File: config.mk
export PLATFORM = ihp-sg13g2
export DESIGN_NAME = ram_port_arbiter
export DESIGN_NICKNAME = d
export VERILOG_FILES = /design/src/rtl/ram_pkg.sv /design/src/rtl/mem_lane_align.sv /design/src/rtl/ram_port_arbiter.sv
export SDC_FILE = /design/constraint.sdc
export NUM_CORES = 1
export LEC_CHECK = 0
export ABC_AREA = 0
export BUFFER_PORTS_ARGS = -buffer_cell sg13g2_buf_2
export CORE_MARGIN = 20
export CORE_UTILIZATION = 45
export DETAILED_ROUTE_END_ITERATION = 16
export PLACE_DENSITY = 0.73
export SYNTH_ARGS = -nofsm -noshare
export SYNTH_HDL_FRONTEND = slang
export SYNTH_SLANG_ARGS = --single-unit
File: constraint.sdc
create_clock -name clk -period 2.88 [get_ports clk]
set_clock_uncertainty 0.2 [all_clocks]
set_input_delay 0.144 -clock clk [delete_from_list [all_inputs] [get_ports clk]]
set_output_delay 0.144 -clock clk [all_outputs]
set_load 0.02 [all_outputs]
File: src/rtl/ram_pkg.sv
// Shared encodings for the data-side RAM port: access sizes, arbiter states, timeout default.
package ram_pkg;

    localparam logic [1:0] SZ_BYTE = 2'b00;
    localparam logic [1:0] SZ_HALF = 2'b01;
    localparam logic [1:0] SZ_WORD = 2'b10;

    localparam int TIMEOUT_DEF = 15;

    typedef enum logic [1:0] {
        ST_IDLE = 2'd0,
        ST_BUSY = 2'd1,
        ST_RESP = 2'd2
    } arb_state_t;

endpackage

File: src/rtl/mem_lane_align.sv
// Byte-lane steering for a 32-bit RAM word: store lane enables/replication, load extract/extend.
// Purely combinational, zero latency, no flow control.
module mem_lane_align
    import ram_pkg::*;
(
    input  logic [1:0]  i_size,
    input  logic [1:0]  i_addr,
    input  logic [31:0] i_wdata,
    input  logic        i_unsigned,
    input  logic [31:0] i_dout,
    output logic [3:0]  o_we,
    output logic [31:0] o_din,
    output logic [31:0] o_rdata,
    output logic        o_misaligned
);

    logic [31:0] w_shift;

    // o_misaligned also flags the reserved size encoding so callers need one legality bit.
    always_comb begin
        o_we         = 4'b0000;
        o_din        = 32'd0;
        o_rdata      = 32'd0;
        o_misaligned = 1'b0;
        w_shift      = i_dout >> {i_addr, 3'b000};
        case (i_size)
            SZ_BYTE: begin
                o_we    = 4'b0001 << i_addr;
                o_din   = {4{i_wdata[7:0]}};
                o_rdata = {{24{w_shift[7] & ~i_unsigned}}, w_shift[7:0]};
            end
            SZ_HALF: begin
                w_shift      = i_dout >> {i_addr[1], 4'b0000};
                o_we         = i_addr[1] ? 4'b1100 : 4'b0011;
                o_din        = {2{i_wdata[15:0]}};
                o_rdata      = {{16{w_shift[15] & ~i_unsigned}}, w_shift[15:0]};
                o_misaligned = i_addr[0];
            end
            SZ_WORD: begin
                o_we         = 4'b1111;
                o_din        = i_wdata;
                o_rdata      = i_dout;
                o_misaligned = |i_addr;
            end
            default: o_misaligned = 1'b1;
        endcase
    end

endmodule

File: src/rtl/ram_port_arbiter.sv
// Round-robin owner of the data RAM port for two requesters; one transaction in flight.
// Grant is combinational in IDLE; response one cycle after completion; requesters wait for req_ready.
module ram_port_arbiter
    import ram_pkg::*;
#(
    parameter int ADDR_W  = 17,
    parameter int TIMEOUT = TIMEOUT_DEF
) (
    input  logic                  clk,
    input  logic                  rst,
    input  logic [1:0]            req_valid,
    output logic [1:0]            req_ready,
    input  logic [1:0]            req_we,
    input  logic [3:0]            req_size,
    input  logic [1:0]            req_unsigned,
    input  logic [2*ADDR_W-1:0]   req_addr,
    input  logic [63:0]           req_wdata,
    output logic                  rsp_valid,
    output logic                  rsp_id,
    output logic                  rsp_err,
    output logic [31:0]           rsp_rdata,
    output logic                  mem_en,
    output logic [3:0]            mem_we,
    output logic [ADDR_W-1:0]     mem_addr,
    output logic [31:0]           mem_din,
    input  logic [31:0]           mem_dout,
    input  logic                  mem_read_valid,
    input  logic                  mem_ready
);

    arb_state_t        r_state, w_next;
    logic              r_last, r_id, r_we, r_uns, r_err;
    logic [1:0]        r_size;
    logic [ADDR_W-1:0] r_addr;
    logic [3:0]        r_mem_we;
    logic [31:0]       r_mem_din, r_rdata;
    logic [5:0]        r_cnt;

    logic              w_any, w_win, w_done, w_tmo;
    logic              w_sel_we, w_sel_uns;
    logic [1:0]        w_sel_size, w_al_size, w_al_addr;
    logic [ADDR_W-1:0] w_sel_addr;
    logic [31:0]       w_sel_wdata;
    logic              w_al_uns, w_al_mis;
    logic [3:0]        w_al_we;
    logic [31:0]       w_al_din, w_al_rdata;

    assign w_any = |req_valid;
    // On a tie the requester not served last wins; otherwise the lone valid one.
    assign w_win = (&req_valid) ? ~r_last : req_valid[1];

    assign w_sel_we    = w_win ? req_we[1]                    : req_we[0];
    assign w_sel_uns   = w_win ? req_unsigned[1]              : req_unsigned[0];
    assign w_sel_size  = w_win ? req_size[3:2]                : req_size[1:0];
    assign w_sel_addr  = w_win ? req_addr[2*ADDR_W-1:ADDR_W]  : req_addr[ADDR_W-1:0];
    assign w_sel_wdata = w_win ? req_wdata[63:32]             : req_wdata[31:0];

    // One aligner serves both the grant-time store steering and the busy-time load extract.
    assign w_al_size = (r_state == ST_IDLE) ? w_sel_size      : r_size;
    assign w_al_addr = (r_state == ST_IDLE) ? w_sel_addr[1:0] : r_addr[1:0];
    assign w_al_uns  = (r_state == ST_IDLE) ? w_sel_uns       : r_uns;

    mem_lane_align u_align (
        .i_size       (w_al_size),
        .i_addr       (w_al_addr),
        .i_wdata      (w_sel_wdata),
        .i_unsigned   (w_al_uns),
        .i_dout       (mem_dout),
        .o_we         (w_al_we),
        .o_din        (w_al_din),
        .o_rdata      (w_al_rdata),
        .o_misaligned (w_al_mis)
    );

    always_ff @(posedge clk) begin
        if (rst) r_state <= ST_IDLE;
        else     r_state <= w_next;
    end

    // The first BUSY cycle (r_cnt == 1) never completes: the RAM port needs a cycle to start.
    always_comb begin
        w_next = r_state;
        w_done = 1'b0;
        w_tmo  = 1'b0;
        case (r_state)
            ST_IDLE: if (w_any) w_next = w_al_mis ? ST_RESP : ST_BUSY;
            ST_BUSY: begin
                w_done = (r_cnt != 6'd1) && (r_we ? mem_ready : mem_read_valid);
                w_tmo  = !w_done && (r_cnt == 6'(TIMEOUT));
                if (w_done || w_tmo) w_next = ST_RESP;
            end
            ST_RESP: w_next = ST_IDLE;
            default: w_next = ST_IDLE;
        endcase
    end

    always_ff @(posedge clk) begin
        if (rst) begin
            r_last    <= 1'b1;
            r_id      <= 1'b0;
            r_we      <= 1'b0;
            r_uns     <= 1'b0;
            r_err     <= 1'b0;
            r_size    <= SZ_BYTE;
            r_addr    <= '0;
            r_mem_we  <= 4'b0000;
            r_mem_din <= 32'd0;
            r_rdata   <= 32'd0;
            r_cnt     <= 6'd0;
        end else begin
            case (r_state)
                ST_IDLE: if (w_any) begin
                    r_last    <= w_win;
                    r_id      <= w_win;
                    r_we      <= w_sel_we;
                    r_uns     <= w_sel_uns;
                    r_size    <= w_sel_size;
                    r_addr    <= w_sel_addr;
                    r_mem_we  <= (w_sel_we && !w_al_mis) ? w_al_we : 4'b0000;
                    r_mem_din <= w_al_din;
                    r_err     <= w_al_mis;
                    r_rdata   <= 32'd0;
                    r_cnt     <= 6'd1;
                end
                ST_BUSY: begin
                    r_cnt <= r_cnt + 6'd1;
                    if (w_done) begin
                        r_rdata  <= r_we ? 32'd0 : w_al_rdata;
                        r_mem_we <= 4'b0000;
                    end else if (w_tmo) begin
                        r_err    <= 1'b1;
                        r_rdata  <= 32'd0;
                        r_mem_we <= 4'b0000;
                    end
                end
                default: ;
            endcase
        end
    end

    assign req_ready = (r_state == ST_IDLE && w_any) ? (w_win ? 2'b10 : 2'b01) : 2'b00;
    assign rsp_valid = (r_state == ST_RESP);
    assign rsp_id    = r_id;
    assign rsp_err   = r_err;
    assign rsp_rdata = r_rdata;
    assign mem_en    = (r_state == ST_BUSY);
    assign mem_we    = r_mem_we;
    assign mem_addr  = r_addr;
    assign mem_din   = r_mem_din;

endmodule

== After elaboration in Yosys (flattened, before gate mapping) ==
Index checks and enable logic that the tools add are counted.

* Reduce and logical (&&, ||, !) cells: 18
* Mux-type cells: 39
* Shift operators: 3
* $add $sub $neg: 1
* Bitwise gates (word level): 4
* Equal/unequal tests: 11

{| class="wikitable"
|+ Operators by type and width
! operator !! count
|-
| 32-bit case mux with 3 select lines || 2
|-
| 32-bit 2-to-1 mux || 5
|-
| 32-bit case mux with 2 select lines || 1
|-
| 32-bit by 5-bit right shift with 16-bit output || 1
|-
| 32-bit by 5-bit right shift with 8-bit output || 1
|-
| 4-bit 2-to-1 mux || 5
|-
| 17-bit 2-to-1 mux || 1
|-
| 2-bit 2-to-1 mux || 8
|-
| 4-bit case mux with 3 select lines || 1
|-
| 6-bit case mux with 2 select lines || 1
|-
| 1-bit 2-to-1 mux || 10
|-
| 4-bit case mux with 2 select lines || 1
|-
| 2-bit AND reduction || 4
|-
| 6-bit by 1-bit adder with 6-bit output, second input constant || 1
|-
| 6-bit by 4-bit equality test with 1-bit output, second input constant || 1
|-
| 6-bit 2-to-1 mux || 1
|-
| 6-bit by 1-bit inequality test with 1-bit output, second input constant || 1
|-
| 2-bit by 1-bit equality test with 1-bit output, second input constant || 2
|-
| 2-bit equality test, second input constant || 2
|-
| 1-bit logical AND || 4
|-
| 2-bit logical NOT || 2
|-
| 2-bit by 1-bit inequality test with 1-bit output, second input constant || 2
|-
| 2-bit inequality test, second input constant || 2
|-
| 2-bit case mux with 2 select lines || 1
|-
| 12 further kinds || 16
|}

* Logic and storage cells: 88
* Output and inout bits: 91
* Bits of input ports: 144
* Register bits: 100

== Longest topological paths before layout ==
Gate-level depths: netlist (run 1).

* Depth after elaboration: 11
* Mapped depth: 13
* Depth with buffers taken out: 7

== Hierarchy ==
Synthesis (run 1) repeated with hierarchy kept, for this count alone.

* Cell total of the unflattened synthesis: 850
* Area total of the unflattened synthesis: 12,046.7 µm²

{| class="wikitable"
|+ By module, submodules not included
! module !! sequential area each (µm²) !! times used !! area an instance (µm²) !! cells an instance
|-
| ram_port_arbiter || 4,898.9 || 1 || 10,087.5 || 646
|-
| mem_lane_align || 0.0 || 1 || 1,959.2 || 204
|}

== Least setup slack after synthesis (run 1) ==
No wires, ideal clock.

* Path kind: register to register
* Start: reg r_last
* End: reg r_rdata[10], in the netlist rsp_rdata[10]
* Cell stages (with the launch flop): 11
* Arrival: 1,381 ps
* Period minus slack after synthesis: 1,720 ps
* Library setup time: 139 ps
* Buffers on the path: 3
* Slack: 1,160 ps
* Required time: 2,541 ps
* Path through: dfrbpq_1 and2_1 buf_2 nor3_2 buf_8 a221oi_1 buf_4 mux2_1 a221oi_1 nand2_2 a221oi_1

* Word-level cells in the longest chain between the ends: 10
* Elaborated cells on any way between the ends: 19
* Those cells by class: 2 x eq/ne; 2 x shift; 11 x mux; 3 x bitwise; 1 x reduce/logical

{| class="wikitable"
|+ RTL lines
! element !! RTL line !! RTL
|-
| from (decl) || ram_port_arbiter.sv:32 || <nowiki>logic r_last, r_id, r_we, r_uns, r_err;</nowiki>
|-
| from (signal assigned) || ram_port_arbiter.sv:113 || <nowiki>r_last <= w_win;</nowiki>
|-
| 1-bit inverter (*) || ram_port_arbiter.sv:50 || <nowiki>assign w_win = (&req_valid) ? ~r_last : req_valid[1];</nowiki>
|-
| 1-bit 2-to-1 mux (*) || ram_port_arbiter.sv:50 ||
|-
| 17-bit 2-to-1 mux or 1-bit 2-to-1 mux (tied branches) || ram_port_arbiter.sv:55, ram_port_arbiter.sv:53 ||
|-
| 2-bit 2-to-1 mux or 1-bit 2-to-1 mux (tied branches) || ram_port_arbiter.sv:60, ram_port_arbiter.sv:61 ||
|-
| 32-bit by 5-bit right shift with 8-bit output or 1-bit inverter (tied branches) || mem_lane_align.sv:25, mem_lane_align.sv:30 ||
|-
| 1-bit bitwise AND || mem_lane_align.sv:30 || <nowiki>o_rdata = {{24{w_shift[7] & ~i_unsigned}}, w_shift[7:0]};</nowiki>
|-
| 32-bit case mux with 3 select lines (*) || mem_lane_align.sv:26 || <nowiki>case (i_size)</nowiki>
|-
| 32-bit 2-to-1 mux (*) || ram_port_arbiter.sv:128 || <nowiki>r_rdata <= r_we ? 32'd0 : w_al_rdata;</nowiki>
|-
| 32-bit 2-to-1 mux (*) || ram_port_arbiter.sv:127 || <nowiki>if (w_done) begin</nowiki>
|-
| 32-bit case mux with 2 select lines (*) || ram_port_arbiter.sv:111 || <nowiki>case (r_state)</nowiki>
|-
| to (signal assigned) || ram_port_arbiter.sv:128 ||
|-
| to (decl) || ram_port_arbiter.sv:36 || <nowiki>logic [31:0] r_mem_din, r_rdata;</nowiki>
|}

Every way passes the cells marked *; elsewhere a longest branch is shown, timed or not.
A chain may end at the register's enable or synchronous reset.

== Worst setup path after layout (run 1) ==
* Start: reg r_last
* End: reg r_mem_din[25], in the netlist mem_din[25]

* Word-level cells in the longest chain between the ends: 6
* Elaborated cells on any way between the ends: 9
* Those cells by class: 2 x eq/ne; 5 x mux; 1 x bitwise; 1 x reduce/logical

{| class="wikitable"
|+ RTL lines
! element !! RTL line !! RTL
|-
| 1-bit inverter (*) || ram_port_arbiter.sv:50 ||
|-
| 1-bit 2-to-1 mux (*) || ram_port_arbiter.sv:50 ||
|-
| 2-bit 2-to-1 mux || ram_port_arbiter.sv:54 || <nowiki>assign w_sel_size = w_win ? req_size[3:2] : req_size[1:0];</nowiki>
|-
| 2-bit 2-to-1 mux || ram_port_arbiter.sv:59 || <nowiki>assign w_al_size = (r_state == ST_IDLE) ? w_sel_size : r_size;</nowiki>
|-
| 2-bit equality test (tied with other cells) || mem_lane_align.sv:26 ||
|-
| 32-bit case mux with 3 select lines (*) || mem_lane_align.sv:26 ||
|-
| to (signal assigned) || ram_port_arbiter.sv:120 || <nowiki>r_mem_din <= w_al_din;</nowiki>
|-
| to (decl) || ram_port_arbiter.sv:36 ||
|}

Marks and branches as above.

==> impl_results.md, run 1 <==
* Status: finished with violations
* Failing checks: fanout limit
* CTS root buffer: buf_8
* Startpoint Class: flip-flop
* Worst Path Max Fanout at 8
* Hold-fix buffers, CTS at 127
* Sequential cell area at 4900 sq um
* Drt drc at 0
* Vias per cell at 5.90
* Overall power at 6.28 mW
* Unrepaired setup endpoints after global routing: false
* Die Ht at 196 um
* Tcrit/Tclk final at 0.933
* Grt ovf at 0
* Req. time, crit path at 2.85 ns
* Iteration-0 DRC count of the detailed router at 607
* Final setup fails at 0
* Top cell type's share of synthesized area at 0.448
* Multi-input gate area at 5330 sq um
* Vias in the first global route at 7005
* Final instance area at 16600 sq um
* First-pass GRT wire length at 50400 um
* Most frequent CP cell: buf_1
* Pwr dens at 379 nW/um^2
* Critical Path AT at 2.66 ns
* Max-fanout violation count at 1
* Area contributors post-synth: dfrbpq_1, a221oi_1, mux2_1
* Initial Utilization at 0.465
* Slew Limit Fails at 0
* Clock sinks at 100
* Lkg Pwr at 567 nW
* Cell taking the most area after synthesis: dfrbpq_1
* H-Tree Depth at 4
* Critical path class: reg2reg
* Largest net degree at the start of global routing at 17
* Layout Nets at 1336
* Tap Count at 0
* Fin crit period at 2.69 ns
* Worst Setup Slack, final at 0.193 ns
* Final std cells w/o fill at 1202
* Post-CTS setup buffer count at 0
* Relative slew slack at 0.779
* GRT Total Usage at 0.115
* DRT Pass-1 Iters at 5
* Peak Freq at 372 MHz
* Share of cells above drive strength 1 at 0.215
* DRT Wirelength at 33700 um
* Number of cells produced by synthesis at 716
* CP max-delay cell: dlygate4sd3_1
* Die Area at 38400 sq um
* Main combinational cell family by area after synthesis: compound AO/OA/AOI/OAI gates
* Routed length per instance at 28.0 um
* TritonCTS clock tree: done
* Antenna violations before repair at 0
* CP endpoint kind: flip-flop
* Avg Inst Size Synth at 15.3 sq um
* Synthesized area at 10900 sq um
* Post-synth cell types at 31
* CP Cell Sequence: nand2_2, nand2_1, buf_1, buf_1, buf_1, mux2_1, dlygate4sd3_1, a22oi_1, dlygate4sd3_1, a21oi_1
* Maximum buffer depth of the clock tree at 2
* Clock Pin Slew Worst Setup and Hold Paths at 0.03 ns
* Number of cell rows at 40
* Xor-xnor portion of the synthesized cell area at 0
* Yosys warnings at 1
* Fill cell count at 1098
* Sequential area share after synthesis at 0.448
* Post_cts resized at 0
* #FFs+latches synth at 100
* Cells after DPL at 1046
* # IOs at 235
* Hold Path Class: in2reg
* Post-synthesis simple-gate area fraction at 0.208
* HPWL Detailed at 24600 um
* Gpl congestion at 0.618
* Compound-Gate Fraction of Synth Area at 0.212
* Worst-skew pair later-pin latency at 0.30 ns
* Max-Cap Viols at 0
* Core area at 23500 sq um
* TritonCTS Buffers at 17
* Primary FF master, synth: dfrbpq_1
* # diodes at 0
* IO buf count at 234
* DP Area at 13700 sq um
* Worst Max-Slew Pin Slew at 0.555 ns
* DP Worst Slack at 0.576 ns
* Final hold vios at 0
* Die Wd at 196 um
* Setup TNS at 0 ns
* Maximum VDD drop at 0.00694 V
* Mux cell area share after synthesis at 0.0663
* Antenna viol nets, final at 0
* Via count at 7090
* Area grow syn2layout at 51.3%
* CP max stage delay at 0.40 ns
==> worst max-delay path: cells and delay by family (launching register included) <==
family                 cells  cell delay [ns]
buffers and inverters      5             1.52
AOI/OAI and AO/OA          2             0.16
muxes                      1             0.21
and+or+nand+nor            2             0.25
DFF                        1             0.21
==> cells in the final DEF (no fill, tap or decap), types with 2 or more instances in the layout <==
master,n
buf_2,236
dlygate4sd3_1,127
dfrbpq_1,100
tiehi,100
nand2_1,91
nor2_1,81
a21oi_1,66
buf_1,65
a221oi_1,56
o21ai_1,52
mux2_1,40
a22oi_1,37
inv_1,29
nor3_1,20
and3_1,19
buf_16,16
nor2b_1,14
nand2b_1,13
and2_1,12
nand3_1,7
or2_1,3
nor4_1,3
a21o_1,3
nand2_2,2
nand3b_1,2
and4_1,2
==> cell usage after synthesis, types with 7 or more instances <==
| master | number |
|---|---|
| nand3_1 | 7 |
| nor2_1 | 81 |
| inv_1 | 17 |
| a21oi_1 | 66 |
| dfrbpq_1 | 100 |
| nor3_1 | 20 |
| and3_1 | 19 |
| a22oi_1 | 37 |
| nand2_1 | 91 |
| buf_1 | 46 |
| buf_2 | 18 |
| a221oi_1 | 56 |
| o21ai_1 | 52 |
| nor2b_1 | 14 |
| and2_1 | 12 |
| mux2_1 | 40 |
| nand2b_1 | 13 |
==> final cells by class <==
cell class / count / share of cell area
inverters: 18 / 0.00603
clock buffers: 17 / 0.0453
flip-flops and latches: 100 / 0.296
tie cells: 100 / 0.0438
multi-input cells: 527 / 0.322
repair buffers: 428 / 0.283
clock inverters: 12 / 0.00395
==> through the flow <==
| stage | hold WS [ns] | utilization |
|---|---|---|
| 6_report | 0.0143 | 0.704 |
| 5_1_grt | 0.00692 | 0.704 |
| 4_1_cts | 0.000199 | 0.704 |
| 3_5_place_dp | 0.0749 | 0.581 |
| 3_3_place_gp | 0.0717 | 0.581 |
| 2_1_floorplan | 0.0821 | - |
==> routing by layer <==
layer / routed length, um / share of wire / global-route usage / vias up
Metal1: - / - / - / 3512
Metal2: 17400 / 0.52 / 0.299 / 3259
Metal3: 14400 / 0.43 / 0.172 / 317
Metal4: 1810 / 0.054 / 0.00229 / 2
Metal5: 19 / 0.00056 / 0 / -
==> path summary, 6_finish.rpt <==
check / slack (ns) / to / from / cells after the start
worst min register to register: 0.08 / rsp_rdata[0]$_SDFFE_PP0P_ / rsp_rdata[0]$_SDFFE_PP0P_ / 2
worst min-delay path: 0.01 / mem_din[22]$_SDFFE_PP0P_ / req_wdata[54] / 4
worst max-delay path: 0.19 / mem_din[25]$_SDFFE_PP0P_ / r_last$_SDFFE_PP1P_ / 10
worst max register to register: 0.19 / mem_din[25]$_SDFFE_PP0P_ / r_last$_SDFFE_PP1P_ / 10
==> report_power, final <==
group	switching, mW	total (mW)	internal [mW]
logic	1.49	2.57	1.08
clock network	0.423	1.27	0.844
registers	0.128	2.44	2.31
==> state kept, by name, indices dropped and copies added (netlist names), 2 cells and up <==
signal,flops
mem_addr,17
r_cnt,6
mem_din,32
r_state,2
r_size,2
rsp_rdata,32
mem_we,4
==> cell families (layout without fill, tap and decap cells) <==
group / count (synthesis) / after routing
compound gates: 214 / 214
other cells: 1 / 100
buf+inv: 88 / 475
flops: 100 / 100
simple gates: 273 / 273
mux: 40 / 40
Note: power is estimated with default switching activity, not from simulation.
==> run 2, diff against run 1 <==
--- a/config.mk
+++ b/config.mk
@@ -11,5 +11,5 @@
 export CORE_UTILIZATION = 45
 export DETAILED_ROUTE_END_ITERATION = 16
-export PLACE_DENSITY = 0.73
+export PLACE_DENSITY = 0.76
 export SYNTH_ARGS = -nofsm -noshare
 export SYNTH_HDL_FRONTEND = slang
==> constraint.sdc (replaced) <==
create_clock -name clk -period 2.3 [get_ports clk]
set_clock_uncertainty 0.2 [all_clocks]
set_input_delay 0.23 -clock clk [delete_from_list [all_inputs] [get_ports clk]]
set_output_delay 0.23 -clock clk [all_outputs]
set_load 0.02 [all_outputs]
==> impl_results.md, run 2 (synthesized netlist as in run 1, its figures left out) <==
* DRT Pass-1 Iters at 5
* Routed length per instance at 27.9 um
* Hold Path Class: in2reg
* # diodes at 0
* Final Util at 0.657
* Max-fanout violation count at 1
* Relative slew slack at 0.774
* Highest-count cells in the layout ignoring fill and taps: buf_2, dfrbpq_1, tiehi
* Worst Max-Slew Pin Slew at 0.567 ns
* Failing checks: fanout limit
* Startpoint Class: flip-flop
* Lkg Pwr at 605 nW
* Tap Count at 0
* Area grow syn2layout at 41.1%
* HPWL Detailed at 24600 um
* Critical Path AT at 2.13 ns
* CTS root buffer: buf_8
* TritonCTS clock tree: done
* Kind of cell adding the most delay to the critical path: buffers and inverters
* CP max-delay cell: dlygate4sd3_1
* Slew Limit Fails at 0
* Clock Pin Slew Worst Setup and Hold Paths at 0.03 ns
* Buffers and inverters on the worst path at 3
* Maximum VDD drop at 0.00737 V
* Via count at 6810
* GRT Total Usage at 0.110
* Core area at 23500 sq um
* Worst Path Max Fanout at 8
* Fill cell count at 1199
* Final hold vios at 0
* # IOs at 235
* Antenna violations before repair at 0
* Max-Cap Viols at 0
* Initial Utilization at 0.465
* CP max stage delay at 0.40 ns
* Maximum buffer depth of the clock tree at 2
* Drt drc at 0
* DP Worst Slack at 0.0376 ns
* Critical path class: reg2reg
* Antenna viol nets, final at 0
* Die Wd at 196 um
* Grt ovf at 0
* Fin crit period at 2.17 ns
* Worst Setup Slack, final at 0.131 ns
* Req. time, crit path at 2.26 ns
* IO buf count at 234
* Number of cell rows at 40
* Iteration-0 DRC count of the detailed router at 407
* First-pass GRT wire length at 48100 um
* Most common cell after layout, fill and taps aside: buf_2
* Final instance area at 15400 sq um
* Vias in the first global route at 6817
* Status: finished with violations
* CP endpoint kind: flip-flop
* DP Area at 13800 sq um
* Unrepaired setup endpoints after global routing: false
* TritonCTS Buffers at 17
* Die Area at 38400 sq um
* Clock sinks at 100
* DRT Wirelength at 31900 um
* Pwr dens at 493 nW/um^2
* Final setup fails at 0
* Layout Nets at 1276
* H-Tree Depth at 4
* CP Cell Sequence: or2_1, buf_1, a21oi_2, and2_1, buf_1, a22oi_1, dlygate4sd3_1, a21oi_1
* Worst-skew pair later-pin latency at 0.30 ns
* Largest net degree at the start of global routing at 17
* Gpl congestion at 0.633
* Share of cells above drive strength 1 at 0.232
* Die Ht at 196 um
* Most frequent CP cell: buf_1
* Overall power at 7.61 mW
* Tcrit/Tclk final at 0.943
* Vias per cell at 5.96
* Peak Freq at 461 MHz
* Setup TNS at 0 ns
==> run 2: cell type report <==
class	instances	area [sq um]	share of cell area
multi-input combinational	527	5330	0.345
sequential	100	4900	0.317
timing repair buffer	368	3570	0.231
clock buffer	17	749	0.0485
tie	100	726	0.0470
inverter	18	99.8	0.00646
clock inverter	12	65.3	0.00423
==> run 2: stage by stage <==
stage / instances / hold slack (ns)
2_1_floorplan: 815 / 0.0886
3_3_place_gp: 1063 / 0.0727
3_5_place_dp: 1063 / 0.0785
4_1_cts: 1141 / 0.000911
5_1_grt: 1142 / 0.00352
6_report: 1142 / 0.0217
==> run 2: power breakdown <==
| group | switching (mW) | internal [mW] |
|---|---|---|
| registers | 0.158 | 2.90 |
| clock network | 0.536 | 1.06 |
| logic | 1.83 | 1.14 |
==> run 2: worst paths after layout <==
kind	end	slack, ns	startpoint	cells past startpoint
hold reg to reg	rsp_rdata[3]$_SDFFE_PP0P_	0.08	rsp_rdata[3]$_SDFFE_PP0P_	2
setup / recovery	mem_addr[15]$_SDFFE_PP0P_	0.13	r_state[1]$_SDFFE_PP0P_	8
setup reg to reg	mem_addr[15]$_SDFFE_PP0P_	0.13	r_state[1]$_SDFFE_PP0P_	8
hold / removal	rsp_rdata[14]$_SDFFE_PP0P_	0.02	mem_dout[14]	3
==> run 2: what timing repair did <==
item,CTS,global route
setup buffers,0,1
endpoints found under the setup margin,0,24
resized for setup,0,2
hold buffers,49,0
hold endpoints to repair,31,0
==> run 2: metal layers <==
metal	GRT usage	wire, um
Metal2	0.273	15700
Metal3	0.175	14300
Metal4	0.00516	1910
Metal5	0	11
==> run 2: worst reg2reg max path, delay by kind of cell, from the launching register on <==
family                 cells  stage delay, ns
flip-flops                 1            0.23
buffers and inverters      3            0.76
AO/OA/AOI/OAI              3            0.40
AND/OR/NAND/NOR            2            0.43
==> run 3, diff against run 2 <==
Settings changed: HOLD_SLACK_MARGIN from default to 0.06, RECOVER_POWER from default to 100.
==> impl_results.md, run 3 (synthesized netlist as in run 1, its figures left out) <==
* Worst Setup Slack, final at 0.103 ns
* Cells after DPL at 1063
* Critical Path AT at 2.16 ns
* Final Util at 0.685
* Layout Nets at 1327
* Lkg Pwr at 574 nW
* Register-to-Register Path Depth at 8
* Hold Path Class: reg2reg
* Clock sinks at 100
* Unrepaired setup endpoints after global routing: false
* Final hold vios at 0
* Largest net degree at the start of global routing at 17
* Fill cell count at 1172
* Launching point of the worst reg2reg path: r_state[1]$_SDFFE_PP0P_
* Final std cells w/o fill at 1193
* HPWL Detailed at 24600 um
* Highest-count cells in the layout ignoring fill and taps: buf_1, buf_2, dfrbpq_1, tiehi, dlygate4sd3_1
* Tap Count at 0
* Via count at 7074
* Vias in the first global route at 7145
* Sw Share at 0.335
* Peak Freq at 455 MHz
* Initial Utilization at 0.465
* Maximum VDD drop at 0.00887 V
* Grt ovf at 0
* DRT Pass-1 Iters at 5
* Sequential share of power at 0.399
* Iteration-0 DRC count of the detailed router at 458
* # diodes at 0
* Worst Max-Slew Pin Slew at 0.579 ns
* Max-Cap Viols at 0
* H-Tree Depth at 4
* GRT Total Usage at 0.118
* Req. time, crit path at 2.26 ns
* Clock Pin Slew Worst Setup and Hold Paths at 0.03 ns
* Pwr dens at 475 nW/um^2
* Combinational fraction of design power at 0.392
* TritonCTS Buffers at 17
* Antenna viol nets, final at 0
* Vias per cell at 5.93
* # IOs at 235
* Area grow syn2layout at 47.2%
* Relative slew slack at 0.769
* Hold Path Stages at 2
* Clock Power Share at 0.209
* Maximum buffer depth of the clock tree at 2
* Die Wd at 196 um
* Number of cell rows at 40
* Metal3 Routed Length at 14600 um
* Tcrit/Tclk final at 0.955
* Die Ht at 196 um
* First-pass GRT wire length at 51400 um
* Core area at 23500 sq um
* Final instance area at 16100 sq um
* Antenna violations before repair at 0
* Slew Limit Fails at 0
* Crit path from: r_state[1]$_SDFFE_PP0P_
* DP Area at 13800 sq um
* Share of cells above drive strength 1 at 0.146
* Final setup fails at 0
* Hold Crit Start: rsp_rdata[0]$_SDFFE_PP0P_
* TritonCTS clock tree: done
* DP Worst Slack at 0.0376 ns
* Critical path class: reg2reg
* Psw at 2.56 mW
* DRT Wirelength at 34200 um
* IO buf count at 234
* Internal power at 5.09 mW
* Worst-skew pair later-pin latency at 0.30 ns
* CTS root buffer: buf_8
* Metal4 WL at 2700 um
* Failing checks: fanout limit
* Fin crit period at 2.20 ns
* Gpl congestion at 0.633
* Setup TNS at 0 ns
* Wire length on Metal2 at 16800 um
* Worst Path Max Fanout at 8
* CP endpoint kind: flip-flop
* Startpoint Class: flip-flop
* Die Area at 38400 sq um
* Drt drc at 0
* Max-fanout violation count at 1
* Status: finished with violations
* Most common cell after layout, fill and taps aside: buf_1
* Routed length per instance at 28.6 um
==> run 3: cell count changes in the layout (fill, tap and decap cells not counted), sizes merged <==
cell,delta
dlygate4sd3,+50
buf,+1
==> run 3: final cells by class <==
class / count / area, sq um / area share
flip-flops and latches: 100 / 4900 / 0.304
tie cells: 100 / 726 / 0.0451
multi-input cells: 527 / 5330 / 0.331
clock inverters: 12 / 65.3 / 0.00406
clock buffers: 17 / 749 / 0.0465
repair buffers: 419 / 4240 / 0.263
inverters: 18 / 99.8 / 0.00620
==> run 3: power groups by stage <==
stage / Clock (mW) / Combinational [mW] / Sequential, mW
after CTS: 1.61 / 2.99 / 3.05
after detailed placement: 0 / 2.76 / 3.08
after floorplan: 0 / 1.70 / 3.22
final: 1.60 / 3.00 / 3.06
after global placement: 0 / 2.73 / 3.06
after global routing: 1.68 / 3.29 / 3.09
==> run 3: metal layers <==
metal | global-route usage | up-vias | share of wire
Metal5 | 0 | - | 0.00099
Metal4 | 0.0126 | 5 | 0.079
Metal3 | 0.180 | 332 | 0.43
Metal2 | 0.294 | 3245 | 0.49
Metal1 | - | 3492 | -
==> run 3: worst max-delay path, stage by stage, from the launching register on <==
cell           delay (ns)
dfrbpq_1             0.23
or2_1                0.21
buf_1                0.15
a21oi_2              0.17
and2_1               0.23
buf_1                0.22
a22oi_1              0.11
dlygate4sd3_1        0.41
a21oi_1              0.12
==> run 3: metrics by stage <==
step	hold slack [ns]	total power [mW]
final	0.0799	7.66
after global routing	0.0686	8.06
after CTS	0.0615	7.66
after detailed placement	0.0785	5.84
after global placement	0.0727	5.80
after floorplan	0.0886	4.93
==> run 3: timing repair <==
item	in CTS	in global routing
gates resized for setup	0	3
setup buffers	0	2
endpoints found under the hold margin	56	0
hold buffers	99	0
endpoints found under the setup margin	0	38
==> run 3: final timing paths <==
path | slack (ns) | endpoint
setup / recovery | 0.10 | mem_addr[7]$_SDFFE_PP0P_
hold / removal | 0.08 | rsp_rdata[0]$_SDFFE_PP0P_
setup reg to reg | 0.10 | mem_addr[7]$_SDFFE_PP0P_
hold reg to reg | 0.08 | rsp_rdata[0]$_SDFFE_PP0P_
